File: config.mk
export PLATFORM = ihp-sg13g2
export DESIGN_NAME = shift_add_mul_ctrl
export DESIGN_NICKNAME = d
export VERILOG_FILES = /design/src/rtl/shift_add_mul_ctrl.sv
export SDC_FILE = /design/constraint.sdc
export NUM_CORES = 1
export LEC_CHECK = 0
export ABC_AREA = 1
export BUFFER_PORTS_ARGS = -buffer_cell sg13g2_buf_2
export CELL_PAD_IN_SITES_DETAIL_PLACEMENT = 0
export CELL_PAD_IN_SITES_GLOBAL_PLACEMENT = 1
export CORE_ASPECT_RATIO = 1.75
export CORE_MARGIN = 24
export CORE_UTILIZATION = 50
export DETAILED_ROUTE_END_ITERATION = 10
export GPL_ROUTABILITY_DRIVEN = 1
export PLACE_DENSITY = 0.95
export SLEW_MARGIN = 20
export SYNTH_ARGS = -nofsm -noshare
export SYNTH_HDL_FRONTEND = slang
export SYNTH_HIERARCHICAL = 1
export SYNTH_SLANG_ARGS = --single-unit
File: constraint.sdc
create_clock -name clk -period 5.5 [get_ports clk]
set_clock_uncertainty 0.2 [all_clocks]
set_input_delay 0.275 -clock clk [delete_from_list [all_inputs] [get_ports clk]]
set_output_delay 0.275 -clock clk [all_outputs]
set_load 0.05 [all_outputs]
File: src/rtl/shift_add_mul_ctrl.sv
// -----------------------------------------------------------------------------
// shift_add_mul_ctrl
//
// Purpose:
//   Sequential 16x16 -> 32 unsigned multiplier using the shift-and-add method.
//   One partial product is accumulated per RUN cycle through a single 32-bit
//   carry-lookahead adder (adder32). The result is registered on P and held
//   until the next operation completes.
//
// Ports:
//   clk    in   1   rising-edge clock
//   rst_n  in   1   synchronous active-low reset
//   start  in   1   request a multiply; sampled only in IDLE or DONE
//   A      in   16  multiplicand, unsigned
//   B      in   16  multiplier, unsigned
//   busy   out  1   high while an operation is in RUN
//   done   out  1   one-cycle pulse; P valid in this cycle
//   P      out  32  product, registered
//
// Configuration macro:
//   EARLY_TERM_EN  when defined, RUN ends as soon as the remaining multiplier
//                  bits are all zero (minimum one iteration). Results are
//                  identical either way; only latency changes.
//
// Also contains adder32, the 32-bit carry-lookahead adder (4-bit lookahead
// groups chained through group generate/propagate).
// -----------------------------------------------------------------------------

module adder32 (
   input  logic [31:0] i_a,
   input  logic [31:0] i_b,
   input  logic        i_cin,
   output logic [31:0] o_sum,
   output logic        o_c32
);

   // Carry into each 4-bit group; w_gc[8] is the carry out of bit 31.
   logic [8:0] w_gc;
   logic [7:0] w_grp_g;
   logic [7:0] w_grp_p;

   assign w_gc[0] = i_cin;

   for (genvar k = 0; k < 8; k++) begin : g_nib
      logic [3:0] w_g;
      logic [3:0] w_p;
      logic [3:0] w_c;

      assign w_g = i_a[4*k +: 4] & i_b[4*k +: 4];
      assign w_p = i_a[4*k +: 4] ^ i_b[4*k +: 4];

      // Bit carries inside the group, all derived directly from the group carry-in.
      assign w_c[0] = w_gc[k];
      assign w_c[1] = w_g[0] | (w_p[0] & w_c[0]);
      assign w_c[2] = w_g[1] | (w_p[1] & w_g[0]) | (w_p[1] & w_p[0] & w_c[0]);
      assign w_c[3] = w_g[2] | (w_p[2] & w_g[1]) | (w_p[2] & w_p[1] & w_g[0])
                    | (w_p[2] & w_p[1] & w_p[0] & w_c[0]);

      assign w_grp_g[k] = w_g[3] | (w_p[3] & w_g[2]) | (w_p[3] & w_p[2] & w_g[1])
                        | (w_p[3] & w_p[2] & w_p[1] & w_g[0]);
      assign w_grp_p[k] = &w_p;

      assign o_sum[4*k +: 4] = w_p ^ w_c;
      assign w_gc[k+1]       = w_grp_g[k] | (w_grp_p[k] & w_gc[k]);
   end

   assign o_c32 = w_gc[8];

endmodule

module shift_add_mul_ctrl (
   input  logic        clk,
   input  logic        rst_n,
   input  logic        start,
   input  logic [15:0] A,
   input  logic [15:0] B,
   output logic        busy,
   output logic        done,
   output logic [31:0] P
);

   localparam logic [1:0] StIdle = 2'd0;
   localparam logic [1:0] StRun  = 2'd1;
   localparam logic [1:0] StDone = 2'd2;

   logic [1:0]  r_state;
   logic [31:0] r_acc;
   logic [31:0] r_mcand;
   logic [15:0] r_mult;
   logic [3:0]  r_cnt;
   logic [31:0] r_p;

   logic [1:0]  w_state_nxt;
   logic [31:0] w_acc_nxt;
   logic [31:0] w_mcand_nxt;
   logic [15:0] w_mult_nxt;
   logic [3:0]  w_cnt_nxt;
   logic [31:0] w_p_nxt;

   logic [31:0] w_sum;
   // The full product fits in 32 bits, so the adder carry-out is never needed.
   logic        w_c32_unused;
   logic        w_last;

   adder32 u_adder (
      .i_a   (r_acc),
      .i_b   (r_mcand),
      .i_cin (1'b0),
      .o_sum (w_sum),
      .o_c32 (w_c32_unused)
   );

`ifdef EARLY_TERM_EN
   // Stop once the bits still to be shifted out are all zero; the cnt term is
   // redundant (after 15 shifts only bit 0 can remain) but keeps the bound explicit.
   assign w_last = (r_cnt == 4'd15) | (r_mult[15:1] == 15'd0);
`else
   assign w_last = (r_cnt == 4'd15);
`endif

   always_comb begin
      w_state_nxt = r_state;
      w_acc_nxt   = r_acc;
      w_mcand_nxt = r_mcand;
      w_mult_nxt  = r_mult;
      w_cnt_nxt   = r_cnt;
      w_p_nxt     = r_p;

      case (r_state)
         StIdle, StDone: begin
            if (start) begin
               w_state_nxt = StRun;
               w_mcand_nxt = {16'b0, A};
               w_mult_nxt  = B;
               w_acc_nxt   = 32'd0;
               w_cnt_nxt   = 4'd0;
            end else begin
               w_state_nxt = StIdle;
            end
         end
         StRun: begin
            w_acc_nxt   = r_mult[0] ? w_sum : r_acc;
            w_mcand_nxt = r_mcand << 1;
            w_mult_nxt  = r_mult >> 1;
            w_cnt_nxt   = r_cnt + 4'd1;
            if (w_last) begin
               // Capture includes this iteration's add.
               w_p_nxt     = w_acc_nxt;
               w_state_nxt = StDone;
            end
         end
         default: begin
            w_state_nxt = StIdle;
         end
      endcase
   end

   always_ff @(posedge clk) begin
      if (!rst_n) begin
         r_state <= StIdle;
         r_acc   <= 32'd0;
         r_mcand <= 32'd0;
         r_mult  <= 16'd0;
         r_cnt   <= 4'd0;
         r_p     <= 32'd0;
      end else begin
         r_state <= w_state_nxt;
         r_acc   <= w_acc_nxt;
         r_mcand <= w_mcand_nxt;
         r_mult  <= w_mult_nxt;
         r_cnt   <= w_cnt_nxt;
         r_p     <= w_p_nxt;
      end
   end

   assign busy = (r_state == StRun);
   assign done = (r_state == StDone);
   assign P    = r_p;

endmodule

* Yosys cells after proc, flatten, opt, wreduce, memory -nomap -nowiden
Cells that the tools add are included.
** Operators by class
- Reductions and logical operators :: 11
- Bitwise logic cells :: 204
- Eq/ne operators :: 5
- Muxes and demuxes :: 12
- Add/subtract/negate cells :: 1
** Operator list (count)
- 32-bit one-hot mux with 2 select lines :: 2
- 1-bit bitwise AND :: 108
- 32-bit two-way mux :: 3
- 1-bit bitwise OR :: 72
- 4-bit bitwise XOR :: 16
- 16-bit one-hot mux with 2 select lines :: 1
- 4-bit bitwise AND :: 7
- 4-bit AND reduction :: 6
- 16-bit two-way mux :: 1
- 4-bit one-hot mux with 2 select lines :: 1
- 4-bit by 1-bit adder with 4-bit output, second input constant :: 1
- 4-bit equality test, second input constant :: 1
- 4-bit two-way mux :: 1
- 2-bit one-hot mux with 2 select lines :: 1
- 2-bit AND reduction :: 2
- 3-bit bitwise AND :: 1
- 2-bit by 1-bit equality test with 1-bit output, second input constant :: 1
- 2-bit equality test, second input constant :: 1
- 2-bit zero test :: 1
- 2-bit two-way mux :: 1
- 2-bit by 1-bit != test with 1-bit output, second input constant :: 1
- 2-bit != test, second input constant :: 1
- 2-bit nonzero test :: 1
- 2-bit OR reduction :: 1
- 1-bit two-way mux :: 1
** Storage, ports and cells
- Input bits :: 35
- Bits in registers :: 118
- Output and inout bits :: 34

* Longest topological paths before layout
Gate-level depths: netlist (run 1).
- Depth after elaboration :: 22
- Mapped depth :: 53

* By module
Netlist (run 1), hierarchy kept.
** By module, submodules not included
- shift_add_mul_ctrl :: sequential area each 5780.7 um^2, area each 10415.7 um^2, cells an instance 684, times used 1
- adder32 :: sequential area each 0.0 um^2, area each 1974.1 um^2, cells an instance 201, times used 1

* Worst setup path after synthesis (run 1)
No wires, ideal clock.
- Kind :: register -> register
- Start :: register r_acc[1]
- End :: register r_p[31], in the netlist P[31]
- Stages on the path, launching flop included :: 52
- Setup slack :: 2.177 ns
- Path buffers :: 0
- Setup time :: 0.120 ns
- Data required time :: 5.180 ns
- Arrival time :: 3.004 ns
- Clock period less this slack :: 3.323 ns
- Cell sequence :: dfrbpq_1 xor2_1 nand2_1 nand2_2 nand2_2 nand2_2 nand2_2 nand2_2 nand2_2 nand2_2 nand2_2 nand2_2 nand2_2 nand3_1 nand3_1 nand2_2 nand2_2 nand2_2 [16 not listed] nand2_2 nand2_2 nand2_2 nand2_2 nand3_1 nand3_1 nand3_1 nand2_2 nand3_1 nand2_2 nand2_2 nand2_2 nand3_1 nand2_1 nand2_1 nand2_1 nand4_1 nand2_1
** Between the ends
- Word-level cells in the longest chain between the ends :: 20
- Elaborated cells on any way between the ends :: 23
- Classes of those cells :: 1 x mux; 22 x bitwise
** RTL lines
- start: declaration :: RTL line 87 : logic [31:0] r_acc;
- start signal: assignment :: RTL line 168 : r_acc <= w_acc_nxt;
- 4-bit bitwise AND or 4-bit bitwise XOR (tied branches) :: RTL line 49, 50
- 1-bit bitwise AND (on tied branches) :: RTL line 59, 60
- 1-bit bitwise OR or 1-bit bitwise AND (tied branches) :: RTL line 59, 60
- 1-bit bitwise OR * :: RTL line 60 : | (w_p[3] & w_p[2] & w_p[1] & w_g[0]);
- 1-bit bitwise AND * :: RTL line 64 : assign w_gc[k+1] = w_grp_g[k] | (w_grp_p[k] & w_gc[k]);
- 1-bit bitwise OR * :: RTL line 64
- 1-bit bitwise AND * :: RTL line 64
- 1-bit bitwise OR * :: RTL line 64
- [5 not listed]
- 1-bit bitwise OR * :: RTL line 64
- 1-bit bitwise AND * :: RTL line 64
- 1-bit bitwise OR * :: RTL line 64
- 1-bit bitwise AND * :: RTL line 57 : | (w_p[2] & w_p[1] & w_p[0] & w_c[0]);
- 1-bit bitwise OR * :: RTL line 57
- 4-bit bitwise XOR * :: RTL line 63 : assign o_sum[4*k +: 4] = w_p ^ w_c;
- via w_sum[31] :: RTL line 100 : logic [31:0] w_sum;
- 32-bit two-way mux * :: RTL line 142 : w_acc_nxt = r_mult[0] ? w_sum : r_acc;
- end signal: assignment :: RTL line 172 : r_p <= w_p_nxt;
- end: declaration :: RTL line 91 : logic [31:0] r_p;
The timed path passes the listed nets; every way through them passes the cells marked *.
A chain may end at the register's enable or synchronous reset.

* Worst setup path in the final report (run 1)
Same ends and word-level chain as after synthesis.

==> qor.yml, run 1 <==
cts_setup_buffers: 0
fin_area_um2: 16070
cp_common_cell: "nand2_2"
core_area_um2: 24200
die_area_um2: 42740
cp-start-kind: "register"
placed_area_um2: 13960
synthCells: 882
drtIter0Drc: 327
power_mw: 2.579
drv_cap: 0
power_frac_seq_pct: 47.1
routed_wl_um: 23800
p_sw_share_pct: 17.67
grt_pass1_wl_um: 38820
gp_congestion: 0.5035
drv_fanout: 1
clock_path_buffers: 3
multi_input_area_um2: 5978
setup_slack_ns: 1.752
fin_crit_ns: 3.748
fp.dieW_um: 166.9
drive_above_1_share_pct: 13.79
critPathKind: "reg2reg"
min_path_type: "in2reg"
cpPeakStageDelay_ns: 0.21
taps: 0
syn_area_um2: 12370
cts_buffers: 49
rows: 54
power_density_nw_per_um2: 160.5
vias: 6331
power_frac_comb_pct: 6.1
fill_cells: 1261
endpoint_kind: "register"
numPortBuffers: 68
timing.fmax_ghz: 0.2668
cp_data_required_time_ns: 5.54
grt_max_degree: 17
pre_cts_ws_ns: 1.798
cts_root_buffer: "buf_8"
stdcell_count: 1182
cts.clk_slew.worst_paths_ns: 0.02
drt-metal2-wl_um: 13560
drc_errors: 0
final_nets: 1209
clkPwrFrac_pct: 46.8
violations: "fanout limit"
cp_slowest_cell: "dfrbpq_1"
synth-warning-count: 4
cts_num_sinks: 118
synth_area_per_cell_um2: 14.02
vias_per_cell: 5.356
wl_metal4_um: 668
setup_viol: 0
switchingPower_uw: 455.6
hpwl_um: 17670
regArea_um2: 5781
fin_util_pct: 66.40
htreeDepth: 5
track_usage_pct: 7.669
ant_nets: 0
syn2layout_area_growth_pct: 29.92
path_max_fanout: 4
clock_latency_ns: 0.37
finalCritPeriodShare_pct: 68.14
worst_slew_pin_slew_ns: 0.3707
vdd_ir_drop_max_v: 0.005201
dr.pass1.iters: 4
cts_tree: "built"
internal_power_mw: 2.122
rsz0062_at_grt: "no"
outcome: "finished, violations left"
die_y_um: 256.1
grt_pass1_vias: 6267
p_leak_nw: 599.1
start_util_pct: 51.11
slew_headroom_pct: 85.22
fin_hold_ws_ns: 0.03331
routedWlPerCell_um: 20.14
finalMaxSlewViolations: 0
crit_arrival_ns: 3.79
antenna_cells: 0
antenna_found_initial: 0
hold_viol: 0
fin_setup_tns_ns: 0
place_inst: 1089
wl_metal3_um: 9576
ios: 69
grt_overflow: 0
[final timing paths]
path | start | end | slack (ns) | cells after the start
worst max register to register | r_acc[1]$_SDFFE_PN0P_ | P[31]$_SDFFE_PN0P_ | 1.75 | 51
worst min-delay path | start | r_mcand[0]$_SDFFE_PN0P_ | 0.03 | 5
worst max-delay path | r_acc[1]$_SDFFE_PN0P_ | P[31]$_SDFFE_PN0P_ | 1.75 | 51
worst min register to register | r_mult[4]$_SDFFE_PN0P_ | r_mult[4]$_SDFFE_PN0P_ | 0.11 | 2
[power by group through the flow]
stage	Clock, mW	Combinational, mW	Sequential [mW]
after floorplan	0	0.101	1.22
after global placement	0	0.138	1.22
after detailed placement	0	0.139	1.22
after CTS	1.22	0.155	1.21
after global routing	1.26	0.177	1.22
final	1.21	0.158	1.21
[worst max-delay path: cells and delay by family (launching register included)]
kind             cells  cell delay (ns)
XOR/XNOR             1             0.16
AND/OR/NAND/NOR     50             3.06
flip-flops           1             0.21
[area by class of cell]
cell class                 instances  share of cell area, %
inverter                          25                 0.8920
tie                              119                  5.374
multi-input combinational        680                  37.20
sequential                       118                  35.97
clock buffer                      49                  9.360
clock inverter                    10                 0.3387
timing repair buffer             181                  10.86
[placed cells by master, fill, tap and decap left out, types with 20 or more instances in the layout]
master,n
buf_1,79
xor2_1,30
dfrbpq_1,118
nand2b_1,32
o21ai_1,38
dlygate4sd3_1,34
inv_1,33
nor3_1,60
nor2_1,56
a22oi_1,20
nand2_2,36
buf_2,68
tiehi,118
nand2_1,285
a21oi_1,42
buf_8,33
nand4_1,32
[what timing repair did]
item	4_1_cts	5_1_grt
hold buffers	34	0
endpoints found under the hold margin	32	0
resized for setup	0	0
setup endpoints to repair	0	0
[state kept, by name (all words and copies together), names as in the netlist]
name and flops:
r_cnt 4, r_state 2, r_mult 16, P 32
r_acc 32, r_mcand 32
[layer usage]
metal / track usage [%] / up-vias / share of wire, %
Metal1: - / 3455 / -
Metal2: 21.00 / 2753 / 57
Metal3: 10.81 / 123 / 40
Metal4: 0.07346 / 0 / 2.8
Metal5: 0 / - / 0
Power figures use the tool's default switching activity.
==> run 2: changes to the inputs <==
--- a/config.mk
+++ b/config.mk
@@ -5,16 +5,16 @@
 export SDC_FILE = /design/constraint.sdc
 export NUM_CORES = 1
 export LEC_CHECK = 0
-export ABC_AREA = 1
+export ABC_AREA = 0
 export BUFFER_PORTS_ARGS = -buffer_cell sg13g2_buf_2
 export CELL_PAD_IN_SITES_DETAIL_PLACEMENT = 0
 export CELL_PAD_IN_SITES_GLOBAL_PLACEMENT = 1
 export CORE_ASPECT_RATIO = 1.75
 export CORE_MARGIN = 24
-export CORE_UTILIZATION = 50
+export CORE_UTILIZATION = 48
 export DETAILED_ROUTE_END_ITERATION = 10
 export GPL_ROUTABILITY_DRIVEN = 1
-export PLACE_DENSITY = 0.95
+export PLACE_DENSITY = 0.93
 export SLEW_MARGIN = 20
 export SYNTH_ARGS = -nofsm -noshare
 export SYNTH_HDL_FRONTEND = slang
==> constraint.sdc (replaced) <==
create_clock -name clk -period 3.9 [get_ports clk]
set_clock_uncertainty 0.2 [all_clocks]
set_input_delay 0.195 -clock clk [delete_from_list [all_inputs] [get_ports clk]]
set_output_delay 0.195 -clock clk [all_outputs]
set_load 0.05 [all_outputs]
==> run 2 against run 1 <==
Against the previous run:
- worst setup slack lost 0.96 ns
- the flow still finishes with violations (fanout limit)
- via count shrank 0.98%
- first-iteration DRC count grew 22%
- largest cell class unchanged
==> qor.yml, run 2 <==
wl_metal3_um: 8856  # was 9576 um
rsz0062_at_grt: "no"  # unchanged
setup_viol: 0  # unchanged
grt_pass1_vias: 6184  # was 6267
ant_nets: 0  # unchanged
crit_arrival_ns: 3.14  # was 3.79 ns
power_mw: 3.648  # was 2.579 mW
critPathKind: "reg2reg"  # unchanged
vdd_ir_drop_max_v: 0.005764  # was 0.005201 V
timing.fmax_ghz: 0.3222  # was 0.2668 GHz
drt-metal2-wl_um: 15070  # was 13560 um
htreeDepth: 5  # unchanged
fin_setup_tns_ns: 0  # unchanged
endpoint_kind: "register"  # unchanged
routed_wl_um: 24570  # was 23800 um
hold_viol: 0  # unchanged
grt_pass1_wl_um: 39580  # was 38820 um
cts_tree: "built"  # unchanged
routedWlPerCell_um: 21.78  # was 20.14 um
vias: 6269  # was 6331
final_cell_mix: "dfrbpq_1 (118), tiehi (118), nor2_1 (109)"  # was nand2_1 (285), dfrbpq_1 (118), tiehi (118)
drc_errors: 0  # unchanged
fin_crit_ns: 3.103  # was 3.748 ns
power_frac_seq_pct: 46.9  # was 47.1%
clock_path_buffers: 3  # unchanged
cp_data_required_time_ns: 3.94  # was 5.54 ns
grt_overflow: 0  # unchanged
final_nets: 1155  # was 1209
internal_power_mw: 3.002  # was 2.122 mW
gp_congestion: 0.4891  # was 0.5035
synthCells: 834  # was 882
cts_setup_buffers: 0  # unchanged
finalMaxSlewViolations: 0  # unchanged
switchingPower_uw: 645.0  # was 455.6 uW
cts_root_buffer: "buf_8"  # unchanged
fill_cells: 1441  # was 1261
clkPwrFrac_pct: 47.1  # was 46.8%
path_max_fanout: 7  # was 4
vias_per_cell: 5.558  # was 5.356
ios: 69  # unchanged
drv_fanout: 1  # unchanged
core_area_um2: 27100  # was 24200 um^2
taps: 0  # unchanged
cts_resized: 0  # unchanged
grt_max_degree: 17  # unchanged
antenna_cells: 0  # unchanged
cp-start-kind: "register"  # unchanged
numPortBuffers: 68  # unchanged
regArea_um2: 5781  # unchanged
cts_num_sinks: 118  # unchanged
antenna_found_initial: 0  # unchanged
clock_latency_ns: 0.37  # about the same
drive_above_1_share_pct: 16.40  # was 13.79%
track_usage_pct: 7.169  # was 7.669%
p_sw_share_pct: 17.68  # was 17.67%
cts.clk_slew.worst_paths_ns: 0.02  # about the same
multi_input_area_um2: 6437  # was 5978 um^2
die_area_um2: 46590  # was 42740 um^2
fp.dieW_um: 173.8  # was 166.9 um
finalCritPeriodShare_pct: 79.58  # was 68.14%
power_density_nw_per_um2: 219.4  # was 160.5 nW/um^2
syn2layout_area_growth_pct: 25.10  # was 29.92%
slew_headroom_pct: 78.10  # was 85.22%
rows: 57  # was 54
cts_buffers: 49  # unchanged
synth-warning-count: 4  # unchanged
p_leak_nw: 756.1  # was 599.1 nW
wl_metal4_um: 648  # was 668 um
drv_cap: 0  # unchanged
start_util_pct: 49.04  # was 51.11%
hpwl_um: 18220  # was 17670 um
worst_slew_pin_slew_ns: 0.5491  # was 0.3707 ns
die_y_um: 268.1  # was 256.1 um
syn_area_um2: 13290  # was 12370 um^2
dr.pass1.iters: 5  # was 4
violations: "fanout limit"  # unchanged
r2r_slack_ns: 0.80  # was 1.75 ns
outcome: "finished, violations left"  # unchanged
drtIter0Drc: 400  # was 327
power_frac_comb_pct: 6.0  # was 6.1%
min_path_type: "reg2reg"  # was in2reg
synth_area_per_cell_um2: 15.93  # was 14.02 um^2
[run 2: layer usage]
metal   vias to the layer above  share of wire [%]  track usage (%)
Metal1                     3386                  -                -
Metal2                     2754                 61            20.70
Metal3                      129                 36            9.188
Metal4                        0                2.6           0.1230
Metal5                        -                  0                0
[run 2: path summary, 6_finish.rpt]
path / startpoint / cells after the start / end
min reg2reg: r_mult[15]$_SDFFE_PN0P_ / 2 / r_mult[15]$_SDFFE_PN0P_
max: r_mcand[7]$_SDFFE_PN0P_ / 18 / P[31]$_SDFFE_PN0P_
min: r_mult[15]$_SDFFE_PN0P_ / 2 / r_mult[15]$_SDFFE_PN0P_
max reg2reg: r_mcand[7]$_SDFFE_PN0P_ / 18 / P[31]$_SDFFE_PN0P_
[run 2: what timing repair did]
| action | in CTS | in global routing |
|---|---|---|
| endpoints found under the hold margin | 33 | 0 |
| hold buffers | 34 | 0 |
| endpoints found under the setup margin | 0 | 0 |
[run 2: power groups by stage]
stage | sequential [mW] | combinational, mW | clock (mW)
6_report | 1.71 | 0.220 | 1.72
4_1_cts | 1.71 | 0.217 | 1.72
3_3_place_gp | 1.72 | 0.192 | 0
3_5_place_dp | 1.72 | 0.194 | 0
5_1_grt | 1.72 | 0.245 | 1.79
2_1_floorplan | 1.72 | 0.154 | 0
[run 2: area by class of cell]
class	count	share of cell area (%)
Clock buffer	49	9.048
Multi-Input combinational cell	606	38.73
Timing Repair Buffer	167	9.889
Clock inverter	10	0.3274
Inverter	57	1.954
Sequential cell	118	34.77
Tie cell	121	5.283
[run 2: worst max-delay path: stages, from the launching register on]
cell	delay, ns
dfrbpq_1	0.21
buf_1	0.16
a221oi_1	0.11
a221oi_1	0.27
a221oi_1	0.14
a22oi_1	0.29
a21oi_2	0.14
nor4_2	0.23
a221oi_1	0.22
a221oi_1	0.20
nor3_2	0.11
a21oi_1	0.10
nor3_2	0.08
a221oi_1	0.10
nor2_1	0.08
xnor2_1	0.11
a21oi_1	0.09
and2_1	0.09
nor3_1	0.07
[run 2: per-stage QoR]
stage                     worst slack (ns)  utilization, %  area [um^2]  hold slack (ns)  cells
after floorplan                      1.274               -        14150          0.08277    953
after detailed placement            0.8391           53.55        14510           0.1041   1035
after global placement              0.8921           53.55        14510          0.09813   1035
final                               0.7965           61.35        16620           0.1089   1128
after global routing                0.5001           61.35        16620           0.1200   1128
after CTS                           0.8080           61.35        16620           0.1107   1128
==> run 3: changes to the inputs <==
--- a/config.mk
+++ b/config.mk
@@ -5,16 +5,16 @@
 export SDC_FILE = /design/constraint.sdc
 export NUM_CORES = 1
 export LEC_CHECK = 0
-export ABC_AREA = 0
+export ABC_AREA = 1
 export BUFFER_PORTS_ARGS = -buffer_cell sg13g2_buf_2
 export CELL_PAD_IN_SITES_DETAIL_PLACEMENT = 0
 export CELL_PAD_IN_SITES_GLOBAL_PLACEMENT = 1
 export CORE_ASPECT_RATIO = 1.75
 export CORE_MARGIN = 24
-export CORE_UTILIZATION = 48
+export CORE_UTILIZATION = 42
 export DETAILED_ROUTE_END_ITERATION = 10
 export GPL_ROUTABILITY_DRIVEN = 1
-export PLACE_DENSITY = 0.93
+export PLACE_DENSITY = 0.89
 export SLEW_MARGIN = 20
 export SYNTH_ARGS = -nofsm -noshare
 export SYNTH_HDL_FRONTEND = slang
==> constraint.sdc (replaced) <==
create_clock -name clk -period 2.5 [get_ports clk]
set_clock_uncertainty 0.2 [all_clocks]
set_input_delay 0.125 -clock clk [delete_from_list [all_inputs] [get_ports clk]]
set_output_delay 0.125 -clock clk [all_outputs]
set_load 0.05 [all_outputs]
==> run 3 against run 2 <==
Against the previous run:
- the run ends with fanout limit, setup timing unresolved
- cell area grew 5.9%
- sequential cell count is the same
- sequential share of layout area shrank 1.9 points
- fmax shrank 19%
- register-to-register slack lost 2.1 ns
- combinational power grew 99%
- global-route usage grew 0.12 points
- worst setup slack lost 2.1 ns
==> qor.yml, run 3 (synthesized netlist as in run 1, its figures left out) <==
htreeDepth: 5  # unchanged
routedWlPerCell_um: 20.57  # was 21.78 um
fill_cells: 1549  # was 1441
grt_overflow: 0  # unchanged
metal4_usage_pct: 0.3800  # was 0.1230%
power_density_nw_per_um2: 327.5  # was 219.4 nW/um^2
cp_common_cell: "buf_1"  # was a221oi_1
cp_slowest_cell: "dfrbpq_2"  # was a22oi_1
ant_nets: 0  # unchanged
worst_slew_pin_slew_ns: 0.2931  # was 0.5491 ns
path_buf_inv: 39  # was 1
vias_per_cell: 5.331  # was 5.558
hold_viol: 0  # unchanged
clock_path_buffers: 3  # unchanged
outcome: "finished, violations left"  # unchanged
track_usage_pct: 7.285  # was 7.169%
path_max_fanout: 2  # was 7
grt_max_degree: 17  # unchanged
syn2layout_area_growth_pct: 42.37  # was 25.10%
cpPeakStageDelay_ns: 0.18  # was 0.29 ns
cp_data_required_time_ns: 2.55  # was 3.94 ns
critical_path_cell_count: 45  # was 18
timing.fmax_ghz: 0.2601  # was 0.3222 GHz
hpwl_um: 18580  # was 18220 um
numPortBuffers: 68  # unchanged
setup_slack_ns: -1.345  # was 0.7965 ns
cts_buffers: 49  # unchanged
cts_tree: "built"  # unchanged
final_cell_mix: "buf_1 (242), nand2_1 (237), tiehi (118)"  # was dfrbpq_1 (118), tiehi (118), nor2_1 (109)
crit_arrival_ns: 3.89  # was 3.14 ns
slew_headroom_pct: 88.31  # was 78.10%
cts_num_sinks: 118  # unchanged
vdd_ir_drop_max_v: 0.004237  # was 0.005764 V
critical_path.top_delay_family: "buffers and inverters"  # was compound AO/OA/AOI/OAI gates
fin_crit_ns: 3.845  # was 3.103 ns
fin_util_pct: 60.92  # was 61.35%
cts_root_buffer: "buf_8"  # unchanged
drive_above_1_share_pct: 17.74  # was 16.40%
rsz0062_at_grt: "yes"  # was no
violations: "fanout limit, setup timing"  # was fanout limit
use_metal3_pct: 10.34  # was 9.188%
cts.clk_slew.worst_paths_ns: 0.02  # about the same
die_y_um: 275.0  # was 268.1 um
start_util_pct: 42.79  # was 49.04%
fp.dieW_um: 177.7  # was 173.8 um
cp-start-kind: "register"  # unchanged
grt_busiest_layer: "Metal2"  # unchanged
core_area_um2: 28900  # was 27100 um^2
finalMaxSlewViolations: 0  # unchanged
min_path_type: "reg2reg"  # unchanged
routed_wl_um: 27840  # was 24570 um
vias: 7213  # was 6269
antenna_found_initial: 0  # unchanged
drtIter0Drc: 487  # was 400
endpoint_kind: "register"  # unchanged
taps: 0  # unchanged
final_nets: 1378  # was 1155
power_mw: 5.767  # was 3.648 mW
drc_errors: 0  # unchanged
drv_cap: 0  # unchanged
clock_latency_ns: 0.37  # about the same
drv_fanout: 1  # unchanged
grt_pass1_wl_um: 41870  # was 39580 um
antenna_cells: 0  # unchanged
die_area_um2: 48880  # was 46590 um^2
final_common_cell: "buf_1"
r2r_cells: 45  # was 18
finalCritPeriodShare_pct: 153.8  # was 79.58%
setup_viol: 38  # was 0
grt_pass1_vias: 6814  # was 6184
critPathKind: "reg2reg"  # unchanged
gp_congestion: 0.5057  # was 0.4891
ios: 69  # unchanged
dr.pass1.iters: 4  # was 5
use_metal2_pct: 19.33  # was 20.70%
whs_path_depth: 2  # unchanged
p_leak_nw: 820.0  # was 756.1 nW
rows: 59  # was 57
-- run 3: cell type report --
class	count	area, um^2	share of cell area [%]
tie	119	863.7	4.905
clock buffer	51	1519	8.624
sequential	118	5788	32.87
inverter	25	143.3	0.8140
clock inverter	10	54.43	0.3091
multi-input combinational	680	6247	35.48
timing repair buffer	350	2994	17.00
-- run 3: tightest hold or removal path, stage by stage (launching register included) --
cell,delay [ns]
dfrbpq_1,0.17
nand2_1,0.04
a21oi_1,0.06
-- run 3: power breakdown --
part | switching, mW | internal [mW]
Clock | 0.752 | 1.91
Sequential | 0.0269 | 2.64
Combinational | 0.267 | 0.171
-- run 3: layer usage --
layer,wire length [um],vias up
Metal1,-,3775
Metal4,1931,8
Metal5,13,-
Metal2,15410,3160
Metal3,10480,270
-- run 3: metrics by stage --
stage	instances	worst slack [ns]	hold WS, ns	instance area [um^2]	setup TNS (ns)
after detailed placement	1159	-0.9081	0.09842	14480	-13.14
after floorplan	999	-0.7971	0.05340	13230	-9.618
after global routing	1353	-1.582	0.1295	17610	-38.77
after CTS	1293	-0.8987	0.1047	17010	-14.14
final	1353	-1.345	0.1003	17610	-29.71
after global placement	1159	-0.8465	0.09111	14480	-11.87
-- run 3: final timing paths --
check,slack (ns),end,start
max,-1.34,P[1]$_SDFFE_PN0P_,r_mcand[1]$_SDFFE_PN0P_
min,0.10,r_cnt[3]$_SDFFE_PN0P_,r_cnt[3]$_SDFFE_PN0P_
max reg2reg,-1.34,P[1]$_SDFFE_PN0P_,r_mcand[1]$_SDFFE_PN0P_
min reg2reg,0.10,r_cnt[3]$_SDFFE_PN0P_,r_cnt[3]$_SDFFE_PN0P_
-- run 3: repair_timing --
action | in CTS | in global routing
hold buffers | 35 | 0
setup buffers | 38 | 66
setup endpoints to repair | 26 | 34
endpoints found under the hold margin | 36 | 0
pin swaps | 13 | 10
gates resized for setup | 29 | 42
